### src/rtl/pes_1_n_demux_seq.sv
`default_nettype none
// ============================================================================
//  Module      : pes_1_n_demux_seq
//  Description : Parametrised 1:N registered demultiplexer with valid/ready
//                handshake. Routes one input stream to one of NCH = 2**SELW
//                channels, by explicit select (mode=0) or by an internal
//                auto-advancing pointer (mode=1). Each channel owns a
//                one-entry output register, so a stalled consumer never
//                blocks the other channels.
//                Optional macro PES_DEMUX_CNT_EN adds per-channel saturating
//                accepted-transfer counters on the xfer_cnt port.
//  Revision    : 1.0 - initial release
// ============================================================================
module pes_1_n_demux_seq #(
    parameter int DW   = 8,
    parameter int SELW = 2,
    parameter int CW   = 16
) (
    input  logic                          clk,
    input  logic                          reset,
    input  logic                          in_valid,
    output logic                          in_ready,
    input  logic [DW-1:0]                 in_data,
    input  logic [SELW-1:0]               sel,
    input  logic                          mode,
    output logic [(2**SELW)-1:0]          out_valid,
    input  logic [(2**SELW)-1:0]          out_ready,
    output logic [(2**SELW)*DW-1:0]       out_data,
    output logic [SELW-1:0]               cur_ptr
`ifdef PES_DEMUX_CNT_EN
    ,
    output logic [(2**SELW)*CW-1:0]       xfer_cnt
`endif
);

    localparam int NCH = 2**SELW;

    logic [SELW-1:0] r_ptr;
    logic [NCH-1:0]  r_valid;
    logic [DW-1:0]   r_data [NCH];

    logic [SELW-1:0] w_tgt;
    logic            w_in_ready;
    logic            w_accept;

    // Target channel is resolved every cycle so sel/mode may change while stalled
    assign w_tgt      = mode ? r_ptr : sel;
    // Target can take a word when empty or when its current word leaves this cycle
    assign w_in_ready = !reset && (!r_valid[w_tgt] || out_ready[w_tgt]);
    assign w_accept   = in_valid && w_in_ready;

    assign in_ready  = w_in_ready;
    assign out_valid = r_valid;
    assign cur_ptr   = r_ptr;

    // Sequencer pointer: advances only on accepts made in auto mode, wraps naturally
    always_ff @(posedge clk) begin
        if (reset) begin
            r_ptr <= '0;
        end else if (w_accept && mode) begin
            r_ptr <= r_ptr + 1'b1;
        end
    end

    generate
        for (genvar k = 0; k < NCH; k++) begin : g_ch
            logic w_load;

            assign w_load = w_accept && (w_tgt == SELW'(k));
            assign out_data[k*DW +: DW] = r_data[k];

            // Per-channel register: a load wins over a drain, so drain+load keeps valid high
            always_ff @(posedge clk) begin
                if (reset) begin
                    r_valid[k] <= 1'b0;
                    r_data[k]  <= '0;
                end else if (w_load) begin
                    r_valid[k] <= 1'b1;
                    r_data[k]  <= in_data;
                end else if (out_ready[k]) begin
                    r_valid[k] <= 1'b0;
                end
            end

`ifdef PES_DEMUX_CNT_EN
            logic [CW-1:0] r_cnt;

            assign xfer_cnt[k*CW +: CW] = r_cnt;

            // Accepted-transfer counter, sticks at all-ones until reset
            always_ff @(posedge clk) begin
                if (reset) begin
                    r_cnt <= '0;
                end else if (w_load && (r_cnt != {CW{1'b1}})) begin
                    r_cnt <= r_cnt + 1'b1;
                end
            end
`endif
        end
    endgenerate

endmodule
`default_nettype wire

### config.mk
export PLATFORM = ihp-sg13g2
export DESIGN_NAME = pes_1_n_demux_seq
export DESIGN_NICKNAME = d
export VERILOG_FILES = /design/src/rtl/pes_1_n_demux_seq.sv
export SDC_FILE = /design/constraint.sdc
export NUM_CORES = 1
export LEC_CHECK = 0
export BUFFER_PORTS_ARGS = -buffer_cell sg13g2_buf_2
export CAP_MARGIN = 10
export CORE_ASPECT_RATIO = 1.75
export CORE_MARGIN = 22
export CORE_UTILIZATION = 35
export CTS_CLUSTER_SIZE = 5
export DETAILED_ROUTE_END_ITERATION = 10
export PLACE_DENSITY_LB_ADDON = 0.1
export SLEW_MARGIN = 30
export SYNTH_ARGS = -nofsm -noshare
export SYNTH_HDL_FRONTEND = slang
export SYNTH_SLANG_ARGS = --single-unit
### constraint.sdc
create_clock -name clk -period 2.2 [get_ports clk]
set_clock_uncertainty 0.2 [all_clocks]
set_input_delay 0.22 -clock clk [delete_from_list [all_inputs] [get_ports clk]]
set_output_delay 0.22 -clock clk [all_outputs]
set_load 0.02 [all_outputs]
Yosys cells after proc, flatten, opt, wreduce, memory -nomap -nowiden

Memory sizes are Yosys's and may differ from the RTL's.
Cells that the tools add are included.

Bits in writable memories: 32
Memories: 1
Register bits after elaboration: 6
Bits of input ports: 18
Logic and storage cells: 61

Memory list:

| name   | depth | width | read ports | clocked after Yosys merged registers in | wr ports | RTL line | text |
|---|---|---|---|---|---|---|---|
| r_data | 4     | 8     | 4          | 0                                       | 4        | 40       | `logic [DW-1:0] r_data [NCH];` |

$lt $le $gt $ge: 1
Multiplexer cells: 31
Add/sub/neg operators: 1
Bitwise gates (word level): 4
Equal/unequal tests: 3
Reductions and logical operators: 15

Operator list:

| operator                                                    | number |
|---|---|
| two-way mux 8 bit                                           | 4 |
| two-way mux 1 bit                                           | 24 |
| nonzero test 2 bit                                          | 4 |
| logical AND 1 bit                                           | 7 |
| binary-select mux 1 bit (select 2 bit)                      | 2 |
| == test 2 bit (second input constant)                       | 2 |
| OR 1 bit                                                    | 4 |
| less-than comparator 2 x 3 -> 1 bit (second input constant) | 1 |
| adder 2 x 1 -> 2 bit (second input constant)                | 1 |
| == test 2 x 1 -> 1 bit (second input constant)              | 1 |
| logical NOT 1 bit                                           | 2 |
| logical NOT 2 bit                                           | 1 |
| two-way mux 2 bit                                           | 1 |
| logical OR 1 bit                                            | 1 |

Longest topological paths before layout

Gate-level depths: netlist of the first run.

Depth in word-level cells: 12
Gate-level depth with buffers: 6
Mapped depth without buffers: 4

Least setup slack after synthesis of the first run

OpenSTA, ideal clock, no wires.

Kind: register -> output
Start: register r_ptr[1] (netlist: cur_ptr[1])
End: output in_ready
Path slack: 0.915 ns
Data arrival time: 0.865 ns
Cell stages (with the launch flop): 5
Cells stage by stage: dfrbpq_1 mux2_2 mux2_2 mux2_1 nor2_1

Cells in the longest elaborated chain, start to end: 6

RTL lines:

| item                                    | RTL line | text |
|---|---|---|
| start, declared                         | 38       | `logic [SELW-1:0] r_ptr;` |
| start signal, assigned                  | 61       | `r_ptr <= r_ptr + 1'b1;` |
| two-way mux 2 bit *                     | 47       | `assign w_tgt = mode ? r_ptr : sel;` |
| binary-select mux 1 bit (select 2 bit)  | 49       | `assign w_in_ready = !reset && (!r_valid[w_tgt] \|\| out_ready[w_tgt]);` |
| two-way mux 1 bit (not written as such) | 49       |  |
| logical NOT 1 bit                       | 49       |  |
| logical OR 1 bit *                      | 49       |  |
| logical AND 1 bit *                     | 49       |  |
| end, declared                           | 22       | `output logic in_ready,` |

Mark *: on every way between the ends. The rest lies on a longest branch, timed or not. The select of a mux whose other input is x is not followed.

Worst setup path in the final report of the first run

Start: input out_ready[2]
End: output in_ready

Cells in the longest elaborated chain, start to end: 4

RTL lines:

| item                                    | RTL line | text |
|---|---|---|
| start, declared                         | 27       | `input logic [(2**SELW)-1:0] out_ready,` |
| binary-select mux 1 bit (select 2 bit)  | 49       |  |
| two-way mux 1 bit (not written as such) | 49       |  |
| logical OR 1 bit                        | 49       |  |
| logical AND 1 bit                       | 49       |  |

No other way between the ends. The select of a mux whose other input is x is not followed.

==> results of run 1 <==
[power breakdown]
group          total, mW  internal, mW  switching [mW]
clock network      0.309         0.153           0.156
logic              0.125        0.0601          0.0645
registers          0.976         0.967         0.00890
total               1.41          1.18           0.230
[repair_timing]
action                                 CTS  global route
hold buffers                             7             0
endpoints found under the hold margin    7             0
resized for setup                        0             0
[per-layer routing]
layer / up-vias / track usage
Metal1: 739 / -
Metal2: 577 / 0.130
Metal3: 0 / 0.0771
Metal4: 0 / 0
Metal5: - / 0
[worst register-to-register path, stage delays in order, from the launching register on]
cell	delay, ps
dfrbpq_1	210
mux2_2	200
nor4_2	250
buf_1	190
buf_1	130
nand2_1	60
o21ai_1	40
[final cells by class]
class / count / area (sq um) / area share
clock inverter: 2 / 10.9 / 0.00257
tie: 38 / 276 / 0.0650
timing repair buffer: 75 / 711 / 0.168
inverter: 1 / 5.44 / 0.00128
clock buffer: 9 / 131 / 0.0308
multi-input combinational: 106 / 1250 / 0.294
sequential: 38 / 1860 / 0.439
[sequential cells by signal, summed over array words and instances (netlist names)]
signal     cells
cur_ptr        2
out_valid      4
r_data        32
[layout by cell type, fill, tap and decap left out, types with 2 or more instances in the layout]
cell,synthesis,routed
tiehi,1,38
nand2b_1,12,12
inv_1,1,3
dlygate4sd3_1,0,7
o21ai_1,9,9
nor2_2,2,2
buf_1,7,11
nand2_1,8,8
buf_2,0,57
a21oi_1,4,4
nand3_1,2,2
dfrbpq_1,38,38
mux2_1,26,26
nor2b_1,29,29
buf_4,1,9
nor2_1,4,4
mux2_2,4,4
[cells in the mapped netlist]
library cell	n
nor2b_2	1
buf_1	7
or3_1	1
nand2b_1	12
nand3_1	2
nor2_1	4
mux2_2	4
buf_4	1
dfrbpq_1	38
nor2_2	2
nor4_2	1
o21ai_1	9
inv_1	1
nor2b_1	29
a21oi_1	4
nand2_2	1
tiehi	1
nor3_1	1
buf_8	1
mux2_1	26
nand2_1	8
nand4_1	1
[metrics by stage]
| stage | worst slack [ps] | power [mW] | hold WS [ps] | std cells | utilization |
|---|---|---|---|---|---|
| floorplan | 915 | 1.06 | 109 | 192 | - |
| global placement | 674 | 1.11 | 95.5 | 251 | 0.444 |
| detailed placement | 661 | 1.11 | 92.1 | 251 | 0.444 |
| CTS | 628 | 1.42 | 6.51 | 269 | 0.472 |
| global route | 571 | 1.46 | 15.8 | 269 | 0.472 |
| finish | 642 | 1.41 | 17.5 | 269 | 0.472 |
[final timing paths]
path | start | endpoint | slack [ps] | depth (start not counted)
worst max-delay path | out_ready[2] | in_ready | 640 | 7
worst min-delay path | in_data[7] | r_data[0][7] | 20 | 3
worst max register to register | cur_ptr[1] | r_data[0][1] | 790 | 6
worst min register to register | r_data[0][0] | r_data[0][0] | 100 | 2
[cells by family (layout without fill, tap and decap cells)]
family | Yosys count | in the layout | share of synthesized area
mux | 30 | 30 | 0.172
simple gates | 63 | 63 | 0.180
other cells | 1 | 38 | 0.00226
buf+inv | 10 | 87 | 0.0294
compound gates | 13 | 13 | 0.0367
flops | 38 | 38 | 0.580
==> results_dict.tcl, run 1 <==
set metrics [dict create \
    crit_fanout 2 \
    finalSetupViolCount 0 \
    cts_buffer_depth 2 \
    grt_pass1_wl_um 10200 \
    cts_tree "done" \
    ys_types 22 \
    drc 0 \
    cts_buffers 9 \
    drt_wl_total_um 6580 \
    ys_seq_area_frac 0.580 \
    fin_area_sq_um 4240 \
    grt_pass1_vias 1490 \
    max_slew_margin 0.860 \
    drive_gt1_frac 0.279 \
    top_layer "Metal3" \
    yosysTopAreaCellShare 0.580 \
    pwr_density_cell_nw_per_um2 332 \
    grt_overflow 0 \
    fin_crit_ps 1560 \
    cts_root_buffer "buf_4" \
    outcome "finished clean" \
    syn_area_per_cell_sq_um 20.7 \
    irDropWorstVdd_mv 2.80 \
    post_synth_instance_area_sq_um 3210 \
    start_util 0.357 \
    hold_viol_final 0 \
    wl_per_cell_um 24.5 \
    yosysWarningCount 1 \
    yosysTopAreaCell "dfrbpq_1" \
    dr_total_vias 1316 \
    num_rows 33 \
    final_max_slew_viol_count 0 \
    dp_hpwl_um 5470 \
    crit_chain "dlygate4sd3_1 -> buf_2 -> nor2b_1 -> mux2_2 -> mux2_1 -> nor2_1 -> buf_2" \
    cap_violations 0 \
    ys_seq_elements 38 \
    cp-end-kind "output pin" \
    insertedDiodeCount 0 \
    tightest_slew_ps 352 \
    leakage_nw 311 \
    syn2layout_area_growth_pct 32.2 \
    drt_iter0_drc 60 \
    cp_top_family "buffers and inverters" \
    tapCellCount 0 \
    dpl_cell_area_sq_um 3990 \
    worstSetupPathType "in2out" \
    synthCells 155 \
    wl_metal4_um 0 \
    grt_util_all_layers 0.0499 \
    cts_setup_buffers 0 \
    die_height_um 171 \
    cpPeakStageDelay_ps 360 \
    htreeDepth 3 \
    fin_crit_sh 0.708 \
    cp_data_arrival_time_ps 1140 \
    clock_sinks 38 \
    fin_tns_setup_ps 0 \
    drtPass1Iterations 3 \
    rsz0062_at_grt "no" \
    crit_top_cell "buf_2" \
    crit_required_ps 1780 \
    grt_max_degree 9 \
    crit_buf_inv 3 \
    drv_fanout 0 \
    clk-insertion-delay-late_ps 220 \
    core_sq_um 8980 \
    ant_nets 0 \
    path_clk_slew_ps 40 \
    yosys-top-cells-area "dfrbpq_1 (58%), mux2_1 (15%), nor2b_1 (8.2%)" \
    dieArea_sq_um 19900 \
    wirelength_metal2_um 3680 \
    gp_congestion 0.526 \
    nNetsFinal 287 \
    numPortBuffers 56 \
    via_per_inst 4.89 \
    cpMaxStageDelayCell "dlygate4sd3_1" \
    worst_setup_path_start_kind "input pin" \
    die_x_um 116 \
    antenna_found_initial 0 \
    timing.fmax_mhz 642 \
    fillCellCount 558 \
    min_path_type "in2reg" \
    io_pins 57 \
    wl_metal3_um 2900 \
]
Power figures use the tool's default switching activity.
==> run 2: changes to the inputs <==
==> constraint.sdc (replaced) <==
create_clock -name clk -period 1.4 [get_ports clk]
set_clock_uncertainty 0.2 [all_clocks]
set_input_delay 0.14 -clock clk [delete_from_list [all_inputs] [get_ports clk]]
set_output_delay 0.14 -clock clk [all_outputs]
set_load 0.02 [all_outputs]
==> results_dict.tcl, run 2 (synthesis gave the netlist of run 1 again) <==
set metrics [dict create \
    startpoint "out_ready[0]" \
    syn2layout_area_growth_pct 38.6 \
    timing.fmax_mhz 714 \
    mostFrequentLayoutCells "buf_2 (58), tiehi (38), dfrbpq_1 (37)" \
    final_max_slew_viol_count 0 \
    drv_fanout 0 \
    clock_sinks 38 \
    drive_gt1_frac 0.279 \
    largest_register_ffs 32 \
    cp_top_family "buffers and inverters" \
    pwr_density_cell_nw_per_um2 502 \
    worstSetupPathType "in2out" \
    gp_congestion 0.534 \
    dieArea_sq_um 19900 \
    cpPeakStageDelay_ps 360 \
    io_pins 57 \
    multi_input_comb_area_sq_um 1260 \
    max_slew_margin 0.909 \
    crit_chain "dlygate4sd3_1 -> buf_2 -> nor2b_2 -> mux2_2 -> mux2_1 -> nor2_2 -> buf_2" \
    hold_viol_final 0 \
    cts_root_buffer "buf_4" \
    finalWorstSetupSlack_ps 0.339 \
    core_sq_um 8980 \
    die_height_um 171 \
    whs_endpoint "cur_ptr[0]" \
    dpl_worst_slack_ps 100 \
    min_from "in_valid" \
    rsz0062_at_grt "yes" \
    crit_fanout 3 \
    grt_overflow 0 \
    hold_depth 4 \
    htreeDepth 3 \
    grt_max_degree 9 \
    r2r-start "cur_ptr[1]" \
    die_x_um 116 \
    final_common_cell "buf_2" \
    dpl_cell_area_sq_um 4000 \
    cp_data_arrival_time_ps 1060 \
    tightest_slew_ps 228 \
    crit_required_ps 1060 \
    cpMaxStageDelayCell "dlygate4sd3_1" \
    start_util 0.357 \
    worst_setup_path_start_kind "input pin" \
    irDropWorstVdd_mv 2.71 \
    finalSetupViolCount 0 \
    fin_area_sq_um 4450 \
    fillCellCount 539 \
    fin_tns_setup_ps 0 \
    dr_total_vias 1361 \
    fin_crit_ps 1400 \
    path_clk_slew_ps 40 \
    fin_crit_sh 1.00 \
    leakage_nw 306 \
    ant_nets 0 \
    grt_util_all_layers 0.0504 \
    drc 0 \
    outcome "finished clean" \
    clk-insertion-delay-late_ps 230 \
    cts_buffers 9 \
    numPortBuffers 56 \
    final_util 0.495 \
    grt_pass1_vias 1468 \
    num_rows 33 \
    insertedDiodeCount 0 \
    cts_buffer_depth 2 \
    via_per_inst 4.74 \
    r2r_end "cur_ptr[0]" \
    cp-end-kind "output pin" \
    drt_iter0_drc 65 \
    r2r_setup_slack_ps 50 \
    crit_buf_inv 3 \
    crit_top_cell "buf_2" \
    regArea_sq_um 1860 \
    drtPass1Iterations 4 \
    drt_wl_total_um 6830 \
    regMostFlops "r_data" \
    antenna_found_initial 0 \
    nNetsFinal 305 \
    tapCellCount 0 \
    cts_tree "done" \
    worstRegToRegCells 9 \
    grt_pass1_wl_um 10200 \
    dp_hpwl_um 5410 \
    wl_per_cell_um 23.8 \
    cap_violations 0 \
    min_path_type "in2reg" \
]
==> run 2: worst max path at each step <==
| stage | to | slack (ps) | cells after the start |
|---|---|---|---|
| after CTS | in_ready | 3 | 5 |
| after global routing | in_ready | -60 | 5 |
| after floorplan | r_data[0][6] | 130 | 5 |
| after global placement | r_data[2][7] | 110 | 6 |
| final | in_ready | 0.3 | 7 |
| after detailed placement | r_data[0][3] | 100 | 6 |
==> run 2: tightest hold or removal path, delay by kind of cell <==
kind	cells	cell delay (ps)
AO/OA/AOI/OAI	1	50
buffers and inverters	1	70
AND/OR/NAND/NOR	2	160
==> run 2: timing repair <==
action,in CTS,in global routing
hold buffers,13,0
pin swaps,0,2
setup buffers,3,7
hold endpoints to repair,37,0
endpoints found under the setup margin,1,1
resized for setup,1,4
==> run 2: stage by stage <==
| stage | total power, mW | hold slack (ps) | cells |
|---|---|---|---|
| 2_1_floorplan | 1.66 | 28.7 | 192 |
| 3_3_place_gp | 1.74 | 91.8 | 253 |
| 3_5_place_dp | 1.74 | 93.6 | 253 |
| 4_1_cts | 2.25 | 1.60 | 280 |
| 5_1_grt | 2.32 | 15.3 | 287 |
| 6_report | 2.23 | 32.0 | 287 |
==> run 2: area by class of cell <==
type                            count  share of cell area
Inverter                            1             0.00122
Multi-Input combinational cell    106               0.282
Timing Repair Buffer               93               0.204
Sequential cell                    38               0.419
Tie cell                           38              0.0620
Clock buffer                        9              0.0294
Clock inverter                      2             0.00245
==> run 2: routing by layer <==
metal | track usage | routed length (um)
Metal2 | 0.133 | 3870
Metal3 | 0.0762 | 2910
Metal4 | 0 | 49
Metal5 | 0 | 0
==> run 2: where the power goes <==
group / total, mW / internal [mW] / switching [mW]
Sequential: 1.53 / 1.52 / 0.0137
Clock: 0.484 / 0.240 / 0.244
Combinational: 0.215 / 0.109 / 0.106
==> run 3: changes to the inputs <==
--- a/config.mk
+++ b/config.mk
@@ -7,9 +7,12 @@
 export LEC_CHECK = 0
 export BUFFER_PORTS_ARGS = -buffer_cell sg13g2_buf_2
 export CAP_MARGIN = 10
+export CELL_PAD_IN_SITES_DETAIL_PLACEMENT = 2
+export CELL_PAD_IN_SITES_GLOBAL_PLACEMENT = 2
 export CORE_ASPECT_RATIO = 1.75
 export CORE_MARGIN = 22
-export CORE_UTILIZATION = 35
+export CORE_UTILIZATION = 31
+export CTS_BUF_LIST = sg13g2_buf_16
 export CTS_CLUSTER_SIZE = 5
 export DETAILED_ROUTE_END_ITERATION = 10
 export PLACE_DENSITY_LB_ADDON = 0.1
==> results_dict.tcl, run 3 (synthesis gave the netlist of run 1 again) <==
set metrics [dict create \
    wirelength_metal2_um 4240 \
    crit_chain "mux2_2 -> mux2_2 -> mux2_1 -> nor2_2 -> buf_2" \
    htreeDepth 3 \
    final_common_cell "buf_2" \
    wl_metal3_um 2990 \
    crit_top_cell "mux2_2" \
    die_height_um 179 \
    dieArea_sq_um 21600 \
    cap_violations 0 \
    final_max_slew_viol_count 0 \
    io_pins 57 \
    drt_iter0_drc 58 \
    drtPass1Iterations 3 \
    drive_gt1_frac 0.296 \
    wl_per_cell_um 26.4 \
    leakage_nw 369 \
    wl_metal4_um 0 \
    irDropWorstVdd_mv 7.88 \
    grt_pass1_vias 1571 \
    crit_required_ps 1060 \
    worst_setup_path_start_kind "register" \
    regMostFlops "r_data" \
    grt_pass1_wl_um 11000 \
    cpMaxStageDelayCell "mux2_2" \
    num_rows 35 \
    cp-end-kind "output pin" \
    outcome "finished clean" \
    rsz0062_at_grt "no" \
    antenna_found_initial 0 \
    clock_sinks 38 \
    fin_tns_setup_ps 0 \
    pwr_density_cell_nw_per_um2 664 \
    drt_wl_total_um 7230 \
    path_clk_slew_ps 20 \
    multi_input_comb_area_sq_um 1250 \
    drc 0 \
    cts_buffer_depth 2 \
    cp_data_arrival_time_ps 970 \
    drv_fanout 0 \
    via_per_inst 4.84 \
    cts_buffers 9 \
    clk-insertion-delay-late_ps 160 \
    numPortBuffers 56 \
    ant_nets 0 \
    fillCellCount 669 \
    nNetsFinal 292 \
    min_path_type "in2reg" \
    fin_crit_sh 0.936 \
    insertedDiodeCount 0 \
    hold_viol_final 0 \
    dpl_cell_area_sq_um 4000 \
    finalPower_mw 3.04 \
    syn2layout_area_growth_pct 42.9 \
    cpPeakStageDelay_ps 200 \
    start_util 0.316 \
    tapCellCount 0 \
    crit_fanout 4 \
    finalSetupViolCount 0 \
    fin_crit_ps 1310 \
    dr_total_vias 1326 \
    core_sq_um 10200 \
    regArea_sq_um 1860 \
    holdWs_ps 13.8 \
    mostFrequentLayoutCells "buf_2 (61), tiehi (38), dfrbpq_1 (37)" \
    largest_register_ffs 32 \
    max_slew_margin 0.910 \
    tightest_slew_ps 227 \
    worstSetupPathType "reg2out" \
    timing.fmax_mhz 763 \
    cts_root_buffer "buf_16" \
    die_x_um 121 \
    grt_overflow 0 \
    grt_max_degree 9 \
    grt_util_all_layers 0.0500 \
    gp_congestion 0.512 \
    cts_tree "done" \
    dp_hpwl_um 5690 \
    fin_area_sq_um 4590 \
]
## run 3: cell types whose count changed in the layout (fill, tap and decap cells not counted), sizes merged
cell,before,now
dlygate4sd3,13,9
buf,89,80
## run 3: what timing repair did
action | in CTS | in global routing
setup buffers | 1 | 0
hold buffers | 9 | 0
gates resized for setup | 0 | 4
endpoints found under the hold margin | 26 | 0
setup endpoints to repair | 1 | 9
## run 3: per-stage QoR
step	worst slack, ps	std cells	utilization
2_1_floorplan	126	192	-
3_3_place_gp	69.9	253	0.394
3_5_place_dp	54.2	253	0.394
4_1_cts	18.9	274	0.451
5_1_grt	25.5	274	0.451
6_report	88.9	274	0.451
## run 3: final cells by class
| class | instances | area share |
|---|---|---|
| sequential | 38 | 0.406 |
| multi-input combinational | 106 | 0.273 |
| tie | 38 | 0.0601 |
| timing repair buffer | 80 | 0.169 |
| clock inverter | 2 | 0.00237 |
| clock buffer | 9 | 0.0890 |
| inverter | 1 | 0.00119 |
## run 3: path summary, 6_finish.rpt
kind / from / endpoint / cells past startpoint / slack (ps)
setup / recovery: cur_ptr[1] / in_ready / 5 / 90
hold / removal: out_ready[0] / out_valid[0] / 4 / 10
setup reg to reg: cur_ptr[1] / r_data[1][7] / 6 / 130
hold reg to reg: r_data[0][1] / r_data[0][1] / 2 / 100
## run 3: routing by layer
layer / track usage / part of all wire
Metal3: 0.0743 / 0.41
Metal4: 0 / 0
Metal2: 0.133 / 0.59
Metal5: 0 / 0
## run 3: critical path, delay by kind of cell, from the launching register on
kind	cells	cell delay (ps)
muxes	3	460
and+or+nand+nor	1	60
buffers and inverters	1	110
DFF	1	190
## run 3: power breakdown
part | internal (mW) | total, mW | switching, mW
combinational | 0.0996 | 0.204 | 0.105
clock | 0.936 | 1.30 | 0.362
sequential | 1.53 | 1.54 | 0.0139
